===== config.mk =====
export PLATFORM = ihp-sg13g2
export DESIGN_NAME = alu_arbiter_flat
export DESIGN_NICKNAME = d
export VERILOG_FILES = /design/src/rtl/alu_arb_pkg.sv /design/src/rtl/alu_arbiter_if.sv /design/src/rtl/alu_core.sv /design/src/rtl/alu_arbiter.sv /design/src/flat_wrapper.sv
export SDC_FILE = /design/constraint.sdc
export NUM_CORES = 1
export LEC_CHECK = 0
export ABC_AREA = 1
export BUFFER_PORTS_ARGS = -buffer_cell sg13g2_buf_2
export CORE_MARGIN = 17
export CORE_UTILIZATION = 43
export CTS_BUF_LIST = sg13g2_buf_2 sg13g2_buf_4 sg13g2_buf_8
export DETAILED_ROUTE_END_ITERATION = 10
export PLACE_DENSITY = 0.68
export SYNTH_ARGS = -nofsm -noshare
export SYNTH_HDL_FRONTEND = slang
export SYNTH_SLANG_ARGS = --single-unit

===== constraint.sdc =====
create_clock -name clk -period 1.9 [get_ports clk]
set_clock_uncertainty 0.2 [all_clocks]
set_input_delay 0.095 -clock clk [delete_from_list [all_inputs] [get_ports clk]]
set_output_delay 0.095 -clock clk [all_outputs]
set_load 0.005 [all_outputs]

===== src/rtl/alu_arb_pkg.sv =====
// alu_arb_pkg: shared definitions for the two-requester ALU arbiter.
//   - FSM state enum (IDLE, EXEC, RESP)
//   - op-code constants (OP_NOT = ~a, OP_ADD = a+b)
//   - requester count and grant-counter width
//   - small helpers: one-hot grant decode, saturating counter increment
package alu_arb_pkg;

  localparam int NUM_REQ = 2;
  localparam int STATS_W = 16;

  localparam logic OP_NOT = 1'b0;
  localparam logic OP_ADD = 1'b1;

  typedef enum logic [1:0] {
    IDLE = 2'd0,
    EXEC = 2'd1,
    RESP = 2'd2
  } state_t;

  // Requester index -> one-hot bit in a NUM_REQ-wide vector.
  function automatic logic [NUM_REQ-1:0] req_onehot(input logic idx);
    return idx ? 2'b10 : 2'b01;
  endfunction

  // Increment that sticks at all-ones instead of wrapping.
  function automatic logic [STATS_W-1:0] sat_inc(input logic [STATS_W-1:0] v);
    return (v == {STATS_W{1'b1}}) ? v : v + 16'd1;
  endfunction

endpackage


===== src/rtl/alu_arbiter_if.sv =====
// alu_arbiter_if: request/response handshake bundle between the two
// requesters and the arbiter.
//   req_valid/req_ready/req_op [1:0], req_a0/req_b0/req_a1/req_b1 [n-1:0]
//   rsp_valid/rsp_ready [1:0], rsp_data [n-1:0], busy
// Modports: master = requester side, slave = arbiter side.
interface alu_arbiter_if #(parameter int n = 8);

  logic [1:0]   req_valid;
  logic [1:0]   req_ready;
  logic [1:0]   req_op;
  logic [n-1:0] req_a0;
  logic [n-1:0] req_b0;
  logic [n-1:0] req_a1;
  logic [n-1:0] req_b1;
  logic [1:0]   rsp_valid;
  logic [1:0]   rsp_ready;
  logic [n-1:0] rsp_data;
  logic         busy;

  modport master (
    output req_valid, req_op, req_a0, req_b0, req_a1, req_b1, rsp_ready,
    input  req_ready, rsp_valid, rsp_data, busy
  );

  modport slave (
    input  req_valid, req_op, req_a0, req_b0, req_a1, req_b1, rsp_ready,
    output req_ready, rsp_valid, rsp_data, busy
  );

endinterface


===== src/rtl/alu_core.sv =====
// alu_core: registered ALU stage.
//   clk, rst_n (sync, active-low) ; op (OP_ADD: a+b mod 2^n, OP_NOT: ~a)
//   a, b [n-1:0] operands ; en: capture enable ; q [n-1:0]: registered result
// q resets to 0 and only changes when en is high.
module alu_core
  import alu_arb_pkg::*;
#(
  parameter int n = 8
) (
  input  logic         clk,
  input  logic         rst_n,
  input  logic         op,
  input  logic [n-1:0] a,
  input  logic [n-1:0] b,
  input  logic         en,
  output logic [n-1:0] q
);

  // Sum is kept at n bits so the carry falls off naturally.
  function automatic logic [n-1:0] alu_fn(input logic f_op, input logic [n-1:0] f_a,
                                          input logic [n-1:0] f_b);
    logic [n-1:0] res;
    if (f_op == OP_ADD) begin
      res = f_a + f_b;
    end else begin
      res = ~f_a;
    end
    return res;
  endfunction

  logic [n-1:0] q_r;

  // Result register: loads only in the execute cycle.
  always_ff @(posedge clk) begin
    if (!rst_n) begin
      q_r <= {n{1'b0}};
    end else if (en) begin
      q_r <= alu_fn(op, a, b);
    end else begin
      q_r <= q_r;
    end
  end

  assign q = q_r;

endmodule


===== src/rtl/alu_arbiter.sv =====
// alu_arbiter: round-robin sharing of one registered ALU between two
// requesters, one operation in flight at a time (IDLE -> EXEC -> RESP).
//   clk, rst_n (sync, active-low)
//   bus (alu_arbiter_if.slave): req_valid/req_ready/req_op, operands,
//     rsp_valid/rsp_ready/rsp_data, busy
// Optional build macro ALU_ARB_STATS_EN adds gnt_cnt0/gnt_cnt1 [15:0]:
// saturating per-requester grant counters.
module alu_arbiter
  import alu_arb_pkg::*;
#(
  parameter int n = 8
) (
  input  logic               clk,
  input  logic               rst_n,
  alu_arbiter_if.slave       bus
`ifdef ALU_ARB_STATS_EN
  ,
  output logic [STATS_W-1:0] gnt_cnt0,
  output logic [STATS_W-1:0] gnt_cnt1
`endif
);

  state_t       state_r;
  state_t       state_s;
  logic         pri_r;
  logic         gnt_r;
  logic         op_r;
  logic [n-1:0] a_r;
  logic [n-1:0] b_r;
  logic [1:0]   rsp_valid_r;
  logic         busy_r;

  logic         gnt_s;
  logic         grant_s;
  logic [1:0]   req_ready_s;
  logic         op_s;
  logic [n-1:0] a_s;
  logic [n-1:0] b_s;
  logic [n-1:0] q_s;

  // Arbiter: pri only breaks ties; a lone requester always wins.
  // Grant is suppressed while reset is held so req_ready reads 0.
  always_comb begin
    gnt_s       = 1'b0;
    grant_s     = 1'b0;
    req_ready_s = 2'b00;
    if (bus.req_valid == 2'b11) begin
      gnt_s = pri_r;
    end else begin
      gnt_s = bus.req_valid[1];
    end
    if ((state_r == IDLE) && (bus.req_valid != 2'b00) && rst_n) begin
      grant_s     = 1'b1;
      req_ready_s = req_onehot(gnt_s);
    end else begin
      grant_s     = 1'b0;
      req_ready_s = 2'b00;
    end
  end

  // Operand select for the winning requester.
  always_comb begin
    op_s = bus.req_op[0];
    a_s  = bus.req_a0;
    b_s  = bus.req_b0;
    if (gnt_s) begin
      op_s = bus.req_op[1];
      a_s  = bus.req_a1;
      b_s  = bus.req_b1;
    end else begin
      op_s = bus.req_op[0];
      a_s  = bus.req_a0;
      b_s  = bus.req_b0;
    end
  end

  // Next-state logic; only the granted requester's rsp_ready matters.
  always_comb begin
    state_s = state_r;
    case (state_r)
      IDLE: begin
        if (grant_s) begin
          state_s = EXEC;
        end else begin
          state_s = IDLE;
        end
      end
      EXEC: begin
        state_s = RESP;
      end
      RESP: begin
        if (bus.rsp_ready[gnt_r]) begin
          state_s = IDLE;
        end else begin
          state_s = RESP;
        end
      end
      default: begin
        state_s = IDLE;
      end
    endcase
  end

  // State, priority pointer, latched request and registered status outputs.
  always_ff @(posedge clk) begin
    if (!rst_n) begin
      state_r     <= IDLE;
      pri_r       <= 1'b0;
      gnt_r       <= 1'b0;
      op_r        <= OP_NOT;
      a_r         <= {n{1'b0}};
      b_r         <= {n{1'b0}};
      rsp_valid_r <= 2'b00;
      busy_r      <= 1'b0;
    end else begin
      state_r     <= state_s;
      // gnt_r is already stable by the time RESP can be entered.
      rsp_valid_r <= (state_s == RESP) ? req_onehot(gnt_r) : 2'b00;
      busy_r      <= (state_s != IDLE);
      if (grant_s) begin
        gnt_r <= gnt_s;
        pri_r <= ~gnt_s;
        op_r  <= op_s;
        a_r   <= a_s;
        b_r   <= b_s;
      end else begin
        gnt_r <= gnt_r;
        pri_r <= pri_r;
        op_r  <= op_r;
        a_r   <= a_r;
        b_r   <= b_r;
      end
    end
  end

  alu_core #(.n(n)) u_alu_core (
    .clk   (clk),
    .rst_n (rst_n),
    .op    (op_r),
    .a     (a_r),
    .b     (b_r),
    .en    (state_r == EXEC),
    .q     (q_s)
  );

  assign bus.req_ready = req_ready_s;
  assign bus.rsp_valid = rsp_valid_r;
  assign bus.rsp_data  = q_s;
  assign bus.busy      = busy_r;

`ifdef ALU_ARB_STATS_EN
  logic [STATS_W-1:0] gnt_cnt0_r;
  logic [STATS_W-1:0] gnt_cnt1_r;

  // Grant counters, bumped in the grant cycle and sticky at all-ones.
  always_ff @(posedge clk) begin
    if (!rst_n) begin
      gnt_cnt0_r <= 16'd0;
      gnt_cnt1_r <= 16'd0;
    end else if (grant_s) begin
      if (gnt_s) begin
        gnt_cnt0_r <= gnt_cnt0_r;
        gnt_cnt1_r <= sat_inc(gnt_cnt1_r);
      end else begin
        gnt_cnt0_r <= sat_inc(gnt_cnt0_r);
        gnt_cnt1_r <= gnt_cnt1_r;
      end
    end else begin
      gnt_cnt0_r <= gnt_cnt0_r;
      gnt_cnt1_r <= gnt_cnt1_r;
    end
  end

  assign gnt_cnt0 = gnt_cnt0_r;
  assign gnt_cnt1 = gnt_cnt1_r;
`endif

endmodule

===== src/flat_wrapper.sv =====
// flat-port wrapper written by rule: the top's interface ports become plain ports
module alu_arbiter_flat import alu_arb_pkg::*;
#(
  parameter int n = 8
)
  (clk, rst_n, bus_req_valid, bus_req_op, bus_req_a0, bus_req_b0, bus_req_a1, bus_req_b1, bus_rsp_ready, bus_req_ready, bus_rsp_valid, bus_rsp_data, bus_busy);
  alu_arbiter_if #(.n(n)) bus_i ();
  input  logic clk;
  input  logic rst_n;
  input wire logic [$bits(bus_i.req_valid)-1:0] bus_req_valid;
  input wire logic [$bits(bus_i.req_op)-1:0] bus_req_op;
  input wire logic [$bits(bus_i.req_a0)-1:0] bus_req_a0;
  input wire logic [$bits(bus_i.req_b0)-1:0] bus_req_b0;
  input wire logic [$bits(bus_i.req_a1)-1:0] bus_req_a1;
  input wire logic [$bits(bus_i.req_b1)-1:0] bus_req_b1;
  input wire logic [$bits(bus_i.rsp_ready)-1:0] bus_rsp_ready;
  output wire logic [$bits(bus_i.req_ready)-1:0] bus_req_ready;
  output wire logic [$bits(bus_i.rsp_valid)-1:0] bus_rsp_valid;
  output wire logic [$bits(bus_i.rsp_data)-1:0] bus_rsp_data;
  output wire logic [$bits(bus_i.busy)-1:0] bus_busy;
  assign bus_i.req_valid = bus_req_valid;
  assign bus_i.req_op = bus_req_op;
  assign bus_i.req_a0 = bus_req_a0;
  assign bus_i.req_b0 = bus_req_b0;
  assign bus_i.req_a1 = bus_req_a1;
  assign bus_i.req_b1 = bus_req_b1;
  assign bus_i.rsp_ready = bus_rsp_ready;
  assign bus_req_ready = bus_i.req_ready;
  assign bus_rsp_valid = bus_i.rsp_valid;
  assign bus_rsp_data = bus_i.rsp_data;
  assign bus_busy = bus_i.busy;
  alu_arbiter #(.n(n)) u_core (.clk(clk), .rst_n(rst_n), .bus(bus_i));
endmodule

==> Word-level counts from Yosys, hierarchy flattened <==
Index checks and enable logic that the tools add are counted.
W data, S select, Z words.
{ "totals": {"regBits": 32, "latch_bits": 0, "ram_bits": 0, "mem_bits_ro": 0, "inputBits": 40, "n_memories": 0} }
{ "op_classes": {"add_sub_neg": 1, "multipliers": 0, "n_div": 0, "order_cmp": 1, "eq_ne": 4, "n_shift": 0, "n_mux": 14, "n_bitwise": 2, "n_reduce_logical": 6} }
{ "ops": {"columns": ["cell", "n"], "rows": [
  ["$mux W8", 3],
  ["$add A8 B8 Y8", 1],
  ["$mux W2", 4],
  ["$not A8 Y8", 1],
  ["$eq A2 B2 Y1 const B", 3],
  ["$mux W1", 6],
  ["$pmux W2 S3", 1],
  ["$reduce_bool A2 Y1", 2],
  ["$eq A2 B1 Y1 const B", 1],
  ["$logic_and A1 B1 Y1", 2],
  ["$logic_not A2 Y1", 1],
  ["$lt A1 B2 Y1 const B", 1],
  ["$reduce_and A2 Y1", 1],
  ["$not A1 Y1", 1]
]} }

==> Longest topological paths before layout <==
Gate-level depths: netlist of run 1.
{ "logic_depth": {"word_depth": 8, "ltp_mapped": 16, "mapped_depth_nobuf": 16} }

==> By module <==
From an unflattened synthesis of run 1, not the netlist that was laid out.
{ "hier_totals": {"hier_cells": 290, "area_unflattened_um2": 3710.4} }
{ "modules_own_cells": {"columns": ["module", "instances", "cells_each", "area_each_um2", "seq_area_each_um2"], "rows": [
  ["alu_arbiter", 1, 203, 2591.0, 1175.7],
  ["alu_core", 1, 87, 1119.5, 391.9]
]} }

==> Worst setup path after synthesis of run 1 <==
Ideal clock, no wire load.
{ "synth_timing": {"path_type": "reg2reg", "start": "reg u_core.a_r[0]", "end": "reg u_core.u_alu_core.q_r[7] (netlist: u_core.u_alu_core.q[7])", "arrival_ns": 1.064, "required_time_ns": 1.570, "path_slack_ns": 0.507, "path_stages_with_launch": 16, "path_buffers": 0, "cell_sequence": "dfrbpq_1 -> nand2_2 -> o21ai_1 -> nand2_1 -> nand2_2 -> nand2_2 -> nand2_2 -> nand2_2 -> nand2_2 -> nand2_2 -> nand3_1 -> nand3_1 -> nand3_1 -> nand2_1 -> nand2_2 -> a21oi_2"} }
{ "synth_via": {"elab_chain_len": 2} }
{ "synth_rtl": {"columns": ["item", "line", "rtl"], "rows": [
  ["start: declaration", "alu_arbiter.sv:28", "logic [n-1:0] a_r;"],
  ["start signal: assignment", "alu_arbiter.sv:111", "a_r <= {n{1'b0}};"],
  ["start signal: assignment", "alu_arbiter.sv:124", "a_r <= a_s;"],
  ["start signal: assignment", "alu_arbiter.sv:130", "a_r <= a_r;"],
  ["$add A8 B8 Y8", "alu_core.sv:24", "res = f_a + f_b;"],
  ["$mux W8", "alu_core.sv:23", "if (f_op == OP_ADD) begin"],
  ["end signal: assignment", "alu_core.sv:36", "q_r <= {n{1'b0}};"],
  ["end signal: assignment", "alu_core.sv:38", "q_r <= alu_fn(op, a, b);"],
  ["end signal: assignment", "alu_core.sv:40", "q_r <= q_r;"],
  ["end: declaration", "alu_core.sv:31", "logic [n-1:0] q_r;"]
]} }
Every way passes these cells.
A chain may end at the register's enable or synchronous reset.

==> Worst setup path in the final report of run 1 <==
{ "layout_timing": {"start": "reg u_core.state_r[0]", "end": "reg u_core.b_r[3]"} }
{ "layout_via": {"elab_chain_len": 4} }
{ "layout_rtl": {"columns": ["item", "line", "rtl"], "rows": [
  ["start: declaration", "alu_arbiter.sv:23", "state_t state_r;"],
  ["start signal: assignment", "alu_arbiter.sv:116", "state_r <= state_s;"],
  ["$logic_not A2 Y1", "alu_arbiter.sv:52", "if ((state_r == IDLE) && (bus.req_valid != 2'b00) && rst_n) begin"],
  ["$logic_and A1 B1 Y1 (2 in series)", "alu_arbiter.sv:52", null],
  ["$mux W1", "alu_arbiter.sv:52", null],
  ["end signal: assignment", "alu_arbiter.sv:112", "b_r <= {n{1'b0}};"],
  ["end signal: assignment", "alu_arbiter.sv:125", "b_r <= b_s;"],
  ["end signal: assignment", "alu_arbiter.sv:131", "b_r <= b_r;"],
  ["end: declaration", "alu_arbiter.sv:29", "logic [n-1:0] b_r;"]
]} }
Every way passes these cells.

==> results of run 1 <==
==> cell type report <==
type	instances	share of cell area
Clock buffer	9	0.02874
Multi-Input combinational cell	138	0.2842
Sequential cell	32	0.3449
Timing Repair Buffer	107	0.2731
Tie cell	32	0.05110
Inverter	15	0.01796
==> cell families (layout without fill, tap and decap cells) <==
family	Yosys count	count (layout)	share of synthesized area
other cells	1	32	0.002409
xor+xnor	8	8	0.03854
buf+inv	23	131	0.04877
compound gates	61	61	0.2016
flops	32	32	0.5202
simple gates	69	69	0.1885
==> metrics by stage <==
stage                     std cells  power [µW]  setup WS [ps]  cell area (µm²)
after detailed placement        281        1184          369.2             3732
after global placement          281        1182          396.9             3732
after CTS                       330        1576          111.8             4516
final                           333        1576          165.5             4545
after global routing            333        1643          49.09             4545
after floorplan                 225        1109          506.6             3239
==> power by group <==
| group | switching [µW] | internal, µW | total (µW) |
|---|---|---|---|
| logic | 105 | 140 | 246 |
| registers | 25.8 | 979 | 1000 |
| clock network | 153 | 173 | 326 |
| total | 284 | 1290 | 1580 |
==> critical path, delay by kind of cell, from the launching register on <==
family,cells,cell delay [ps]
AO/OA/AOI/OAI,2,180
buffers and inverters,3,680
flip-flops,1,200
AND/OR/NAND/NOR,3,360
==> routing by layer <==
metal	share of wire	global-route usage	wire length (µm)
Metal5	0	0	0
Metal4	0.024	0	160
Metal3	0.41	0.1036	2742
Metal2	0.57	0.1907	3820
==> state kept, by name, indices dropped and copies added, names as in the netlist <==
signal                flops
u_core.a_r                8
u_core.b_r                8
u_core.bus.busy           1
u_core.bus.rsp_valid      2
u_core.gnt_r              1
u_core.op_r               1
u_core.pri_r              1
u_core.state_r            2
u_core.u_alu_core.q       8
==> cell usage after synthesis <==
cell	number
xnor2_1	1
dfrbpq_1	32
nor2_1	13
nor2b_1	5
o21ai_1	14
nand2_1	32
nor3_1	1
nand2_2	10
a21oi_1	29
inv_1	15
a21oi_2	1
a221oi_1	5
buf_1	4
xor2_1	7
buf_2	4
tiehi	1
nand4_1	1
nand3_1	5
a22oi_1	12
nor2_2	2
==> worst max path at each step <==
stage                                        end              start  slack [ps]
after floorplan           u_core.u_alu_core.q[7]      u_core.a_r[0]         510
after global placement    u_core.u_alu_core.q[7]      u_core.a_r[0]         400
after detailed placement  u_core.u_alu_core.q[7]      u_core.a_r[0]         370
after CTS                          u_core.b_r[7]  u_core.state_r[0]         110
after global routing               u_core.a_r[0]  u_core.state_r[0]          50
final                              u_core.b_r[3]  u_core.state_r[0]         170
==> timing repair <==
item                                    CTS  global route
hold buffers                             40             0
setup buffers                             0             3
hold endpoints to repair                 29             0
endpoints found under the setup margin    0            13
==> results.cfg, run 1 <==
[synthesis]
syn_inst = 194
netlist_area_um2 = 3014
synth_top_area_frac = 0.5202
synthTopCellsByArea = dfrbpq_1 (52%), a21oi_1 (8.7%), nand2_1 (7.7%)
avgSynthCellArea_um2 = 15.53
yosysUniqueCellTypes = 20
ys_ff_latch = 32
ys_seq_area_frac = 0.5202
synth_area_leader_cell = dfrbpq_1
yosysWarnings = 1

[setup_path]
crit_required_ps = 1800
crit_type = reg2reg
cp.arrival_ps = 1640
r2r_start = u_core.state_r[0]
cp_slowest_cell = dlygate4sd3_1
cp_cell_sequence = nor3_1 -> o21ai_1 -> buf_4 -> nor2_2 -> buf_1 -> nand2_1 -> a21oi_1 -> dlygate4sd3_1
r2r_slack_ps = 170
slowest_delay_ps = 390
r2r_cells = 8
startpoint_type = register
end_kind = register
rr_endpoint = u_core.b_r[3]
crit_path_max_fanout = 8

[routing]
detailroute.via_count = 1728
drt_first_pass_iters = 4
wl_mm = 6.723
wl_per_cell_um = 20.19
drt_iter0_drc = 115
drc = 0
viasPerCell = 5.189
ant_nets = 0

[clock_tree]
post_cts_resized = 0
numClockSinks = 32
cts_tree = built
clk_latency_ps = 220
cts-root-buf = buf_4
cts.htree.levels = 3
cts_buffer_depth = 2
clk_pin_slew_ps = 40
numCtsBuffers = 9

[timing]
period_minus_slack_ps = 1735
timing_max_transition_violations_final = 0
fmax_mhz = 576.5
setup_tns_ps = 0
tightest_slew_ps = 338.4
fin_crit_sh = 0.9129
drv_fanout = 0
hold_violations = 0
setup_violations = 0
slew_headroom = 0.8650
fin_hold_ws_ps = 90.95
rsz0062_at_grt = false

[placed_design]
dp_hpwl_mm = 4.770
portBuffers = 52
gp_congestion = 0.4922

[die]
dieArea_um2 = 13860
num_tap_cells = 0
ios = 53
die_w_um = 117.7
die_h_um = 117.7
core_area_um2 = 6592
rows = 21
initial_utilization = 0.4572

[finish]
utilization = 0.6895
area_growth_pct = 50.81
fillers = 339
diodes = 0
layout.nets = 375
regArea_um2 = 1568
final_common_cell = buf_2
drive_gt1_frac = 0.2252
mostFrequentLayoutCells = buf_2 (52), dlygate4sd3_1 (40), nand2_1 (32), dfrbpq_1 (32), tiehi (32)
multi_input_area_um2 = 1292

[power_and_ir_drop]
p_per_area_nw_per_um2 = 346.8
ir_worst_vdd_uv = 2238
cellLeakagePower_uw = 0.1570

[hold_path]
hp-start = u_core.gnt_r
holdPathEnd = u_core.bus.rsp_valid[0]
hp-class = reg2reg
min_path_cells = 1

[run]
drv_cap = 0

[global_routing]
antenna_found_initial = 0
grt_pass1_vias = 1707
grt_pass1_wl_mm = 10.69
grt_remaining_overflow = 0
track_usage = 0.07080
grt_max_degree = 9

[status]
status = completed
(Power assumes the default switching activity.)
==> run 2, diff against run 1 <==
- ABC_AREA: 1 -> 0
==> run 2 against run 1 <==
Non-clock buffer count down 3; largest power group unchanged; flip-flop and latch count is the same; combinational power fell by 3%.
==> results.cfg, run 2 <==
[finish]
fillers = 359
area_growth_pct = 46.56
final_common_cell = buf_2
mostFrequentLayoutCells = buf_2 (53), dlygate4sd3_1 (37), nand2_1 (33)
diodes = 0
multi_input_area_um2 = 1426
regArea_um2 = 1568
layout.nets = 374
utilization = 0.6507
drive_gt1_frac = 0.2139

[global_routing]
grt_remaining_overflow = 0
antenna_found_initial = 0
grt_pass1_vias = 1849
grt_pass1_wl_mm = 11.28
grt_max_degree = 9
track_usage = 0.07182

[synthesis]
synth_compound_area_frac = 0.1953
synth_top_area_frac = 0.4998
synthMuxAreaShare = 0.01157
ys_seq_area_frac = 0.4998
yosys.area_share.simple = 0.2094
yosysUniqueCellTypes = 32
ys_ff_latch = 32
synth_ff_type = dfrbpq_1
netlist_area_um2 = 3137
synth_comb_area_leader = simple AND/OR/NAND/NOR gates
synthTopCellsByCount = nand2_1 (33), dfrbpq_1 (32), a21oi_1 (30)
yosysWarnings = 1
syn_inst = 197
avgSynthCellArea_um2 = 15.92
synth-xor-area-share = 0.03702
synth_area_leader_cell = dfrbpq_1
yosysMostFrequentCell = nand2_1
synthTopCellsByArea = dfrbpq_1 (50%), a21oi_1 (8.7%), nand2_1 (7.6%)

[die]
num_tap_cells = 0
ios = 53
core_area_um2 = 7065
rows = 22
die_w_um = 119.4
initial_utilization = 0.4440
dieArea_um2 = 14260
die_h_um = 119.4

[setup_path]
crit_type = reg2reg
crit_required_ps = 1800
startpoint_type = register
cp.arrival_ps = 1620
end_kind = register
crit_path_max_fanout = 8

[power_and_ir_drop]
p_per_area_nw_per_um2 = 342.1
power_frac_clock = 0.204
switchingPower_uw = 280.8
switching_share = 0.1785
p_int_uw = 1292
p_seq_frac = 0.645
p_comb_frac = 0.152
cellLeakagePower_uw = 0.1839
ir_worst_vdd_uv = 3782

[status]
status = completed

[clock_tree]
postCtsSetupBuffers = 0
numCtsBuffers = 9
numClockSinks = 32
cts.htree.levels = 3
clk_pin_slew_ps = 40
cts_tree = built
cts-root-buf = buf_4
clk_latency_ps = 220
cts_buffer_depth = 2

[timing]
drv_fanout = 0
slew_headroom = 0.8714
fin_crit_sh = 0.9060
setup_violations = 0
fmax_mhz = 580.9
tightest_slew_ps = 322.4
hold_violations = 0
period_minus_slack_ps = 1721
setup_tns_ps = 0
timing_max_transition_violations_final = 0
rsz0062_at_grt = false

[routing]
viasPerCell = 5.193
drc = 0
ant_nets = 0
wl_mm = 6.911
detailroute.via_count = 1724
drt_iter0_drc = 70
wl_per_cell_um = 20.82
drt_first_pass_iters = 4

[placed_design]
dp_hpwl_mm = 5.049
portBuffers = 52
gp_congestion = 0.5082

[hold_path]
hp-class = in2reg

[run]
drv_cap = 0
run 2: cell count changes in the layout (fill, tap and decap cells not counted), moves of 4 or more:
cell,before,now
xnor2_1,1,5
inv_1,15,10
nand2_2,10,1
o21ai_1,14,7
xor2_1,7,3
nand2b_1,0,4
nor2b_1,5,1
a22oi_1,12,19
run 2: worst max-delay path, stage by stage, from the launching register on:
cell           delay, ps
dfrbpq_1             220
nor3_1               130
o21ai_1              100
buf_1                170
buf_1                190
a22oi_1              120
a21oi_1               90
dlygate4sd3_1        400
run 2: final timing paths:
check	start	endpoint	slack, ps	cells past startpoint
min reg2reg	u_core.u_alu_core.q[6]	u_core.u_alu_core.q[6]	90	2
max	u_core.state_r[1]	u_core.a_r[0]	180	7
max reg2reg	u_core.state_r[1]	u_core.a_r[0]	180	7
min	rst_n	u_core.u_alu_core.q[6]	20	4
run 2: final cells by class:
| type | count | share of cell area |
|---|---|---|
| repair buffers | 104 | 0.2581 |
| inverters | 10 | 0.01184 |
| tie cells | 32 | 0.05051 |
| clock buffers | 9 | 0.02841 |
| flip-flops and latches | 32 | 0.3410 |
| multi-input cells | 145 | 0.3102 |
run 2: per-layer routing:
layer | global-route usage | routed length (µm) | vias up
Metal4 | 0 | 99 | 0
Metal3 | 0.1105 | 2911 | 22
Metal5 | 0 | 0 | -
Metal1 | - | - | 955
Metal2 | 0.1860 | 3900 | 747
run 2: logic make-up after synthesis:
family | after synthesis
XOR/XNOR | 8
buffers and inverters | 19
flip-flops | 32
AND/OR/NAND/NOR | 74
other | 1
AO/OA/AOI/OAI | 61
multiplexers | 2
run 2: power groups by stage:
stage,Combinational [µW],Sequential [µW],Clock (µW)
final,239,1010,320
after global routing,266,1020,357
after detailed placement,181,1020,0
after floorplan,110,1010,0
after global placement,179,1020,0
after CTS,236,1010,328
run 2: what timing repair did:
item	CTS	global route
setup endpoints to repair	0	9
resized for setup	0	1
hold buffers	37	0
endpoints found under the hold margin	21	0
run 2: through the flow:
step | total power, µW | area (µm²) | hold slack [ps] | worst slack, ps | std cells
after floorplan | 1125 | 3362 | 5.395 | 399.8 | 228
after global placement | 1201 | 3859 | 69.79 | 338.2 | 286
after detailed placement | 1204 | 3859 | 70.62 | 311.4 | 286
after CTS | 1578 | 4594 | 10.38 | 82.29 | 332
after global routing | 1643 | 4598 | 19.59 | 28.38 | 332
final | 1573 | 4598 | 20.32 | 178.6 | 332
==> run 3, diff against run 2 <==
==> constraint.sdc (replaced) <==
create_clock -name clk -period 1.9 [get_ports clk]
set_clock_uncertainty 0.2 [all_clocks]
set_input_delay 0.19 -clock clk [delete_from_list [all_inputs] [get_ports clk]]
set_output_delay 0.19 -clock clk [all_outputs]
set_load 0.005 [all_outputs]
==> run 3 against run 2 <==
Sequential power hardly changed; register-to-register slack hardly changed; setup slack better by 7.4 ps; global-route usage decreased by 0.28 points; power rose by 0.25%.
==> results.cfg, run 3 (synthesized netlist as in run 2, its figures left out) <==
[global_routing]
grt_remaining_overflow = 0
grt_max_degree = 9
grt_pass1_wl_mm = 10.96
track_usage = 0.06899
antenna_found_initial = 0
grt_pass1_vias = 1812

[hold_path]
hp-class = in2reg

[timing]
slew_headroom = 0.9185
drv_fanout = 0
setup_tns_ps = 0
tightest_slew_ps = 204.5
rsz0062_at_grt = false
period_minus_slack_ps = 1714
setup_violations = 0
fin_crit_sh = 0.9021
timing_max_transition_violations_final = 0
hold_violations = 0
fmax_mhz = 583.4

[clock_tree]
numClockSinks = 32
cts.htree.levels = 3
cts-root-buf = buf_4
cts_tree = built
clk_pin_slew_ps = 40
clk_latency_ps = 220
cts_buffer_depth = 2
numCtsBuffers = 9

[die]
die_h_um = 119.4
initial_utilization = 0.4440
rows = 22
core_area_um2 = 7065
dieArea_um2 = 14260
ios = 53
num_tap_cells = 0
die_w_um = 119.4

[status]
status = completed

[power_and_ir_drop]
cellLeakagePower_uw = 0.1832
ir_worst_vdd_uv = 9326
p_per_area_nw_per_um2 = 343.9

[setup_path]
cp.arrival_ps = 1620
cpMostUsedCell = buf_1
end_kind = register
slowest_delay_ps = 390
crit_required_ps = 1800
r2r_slack_ps = 190
crit_type = reg2reg
startpoint_type = register
cp_slowest_cell = dlygate4sd3_1
crit_path_max_fanout = 8
cp_cell_sequence = nor3_1 -> o21ai_1 -> buf_1 -> buf_1 -> a22oi_1 -> a21oi_1 -> dlygate4sd3_1

[routing]
ant_nets = 0
detailroute.via_count = 1737
drt_first_pass_iters = 4
drt_iter0_drc = 101
wl_mm = 6.665
drc = 0
viasPerCell = 5.201
wl_per_cell_um = 19.96

[finish]
postLayoutCellArea_um2 = 4585
mostFrequentLayoutCells = buf_2 (53), dlygate4sd3_1 (34), nand2_1 (33)
layout.nets = 376
diodes = 0
drive_gt1_frac = 0.2126
final_common_cell = buf_2
fillers = 375
area_growth_pct = 46.15

[placed_design]
gp_congestion = 0.5122
dp_hpwl_mm = 4.977
portBuffers = 52
postPlaceCellArea_um2 = 3881

[run]
drv_cap = 0
## run 3: cell types whose count changed in the layout (fill, tap and decap cells not counted), sizes merged
cell / previous run / this run
dlygate4sd3: 37 / 34
buf: 76 / 81
## run 3: power breakdown
part | switching (µW) | total, µW | internal [µW]
Clock | 155 | 328 | 173
Combinational | 100 | 235 | 135
Sequential | 32.0 | 1010 | 982
## run 3: final timing paths
check,from,end,cells after the start
max,u_core.state_r[0],u_core.b_r[0],7
min,rst_n,u_core.u_alu_core.q[3],3
max reg2reg,u_core.state_r[0],u_core.b_r[0],7
min reg2reg,u_core.u_alu_core.q[6],u_core.u_alu_core.q[6],2
## run 3: layout make-up
class / count / area (µm²) / area share
Multi-Input combinational cell: 145 / 1426 / 0.3110
Sequential cell: 32 / 1568 / 0.3419
Clock buffer: 9 / 130.6 / 0.02849
Timing Repair Buffer: 106 / 1174 / 0.2560
Inverter: 10 / 54.43 / 0.01187
Tie cell: 32 / 232.2 / 0.05065
## run 3: worst max-delay path: cells and delay by family, from the launching register on
kind                   cells  cell delay [ps]
buffers and inverters      3              740
AO/OA/AOI/OAI              3              300
flip-flops                 1              220
AND/OR/NAND/NOR            1              130
## run 3: stage by stage
stage,cells,worst slack (ps),hold slack (ps),power (µW),utilization
final,334,186.0,48.61,1577,0.6489
after global routing,334,57.40,60.43,1648,0.6489
after CTS,332,84.75,41.28,1581,0.6464
after detailed placement,289,317.6,82.25,1207,0.5493
after global placement,289,344.6,79.99,1204,0.5493
after floorplan,228,399.8,64.41,1125,-
## run 3: metal layers
metal	global-route usage	wire, µm	vias to the layer above
Metal3	0.1095	2881	19
Metal5	0	0	-
Metal4	0	49	0
Metal2	0.1742	3734	754
Metal1	-	-	964
## run 3: what timing repair did
action,CTS,global route
gates resized for setup,0,1
setup buffers,0,2
hold buffers,34,0
endpoints found under the setup margin,0,16
endpoints found under the hold margin,17,0
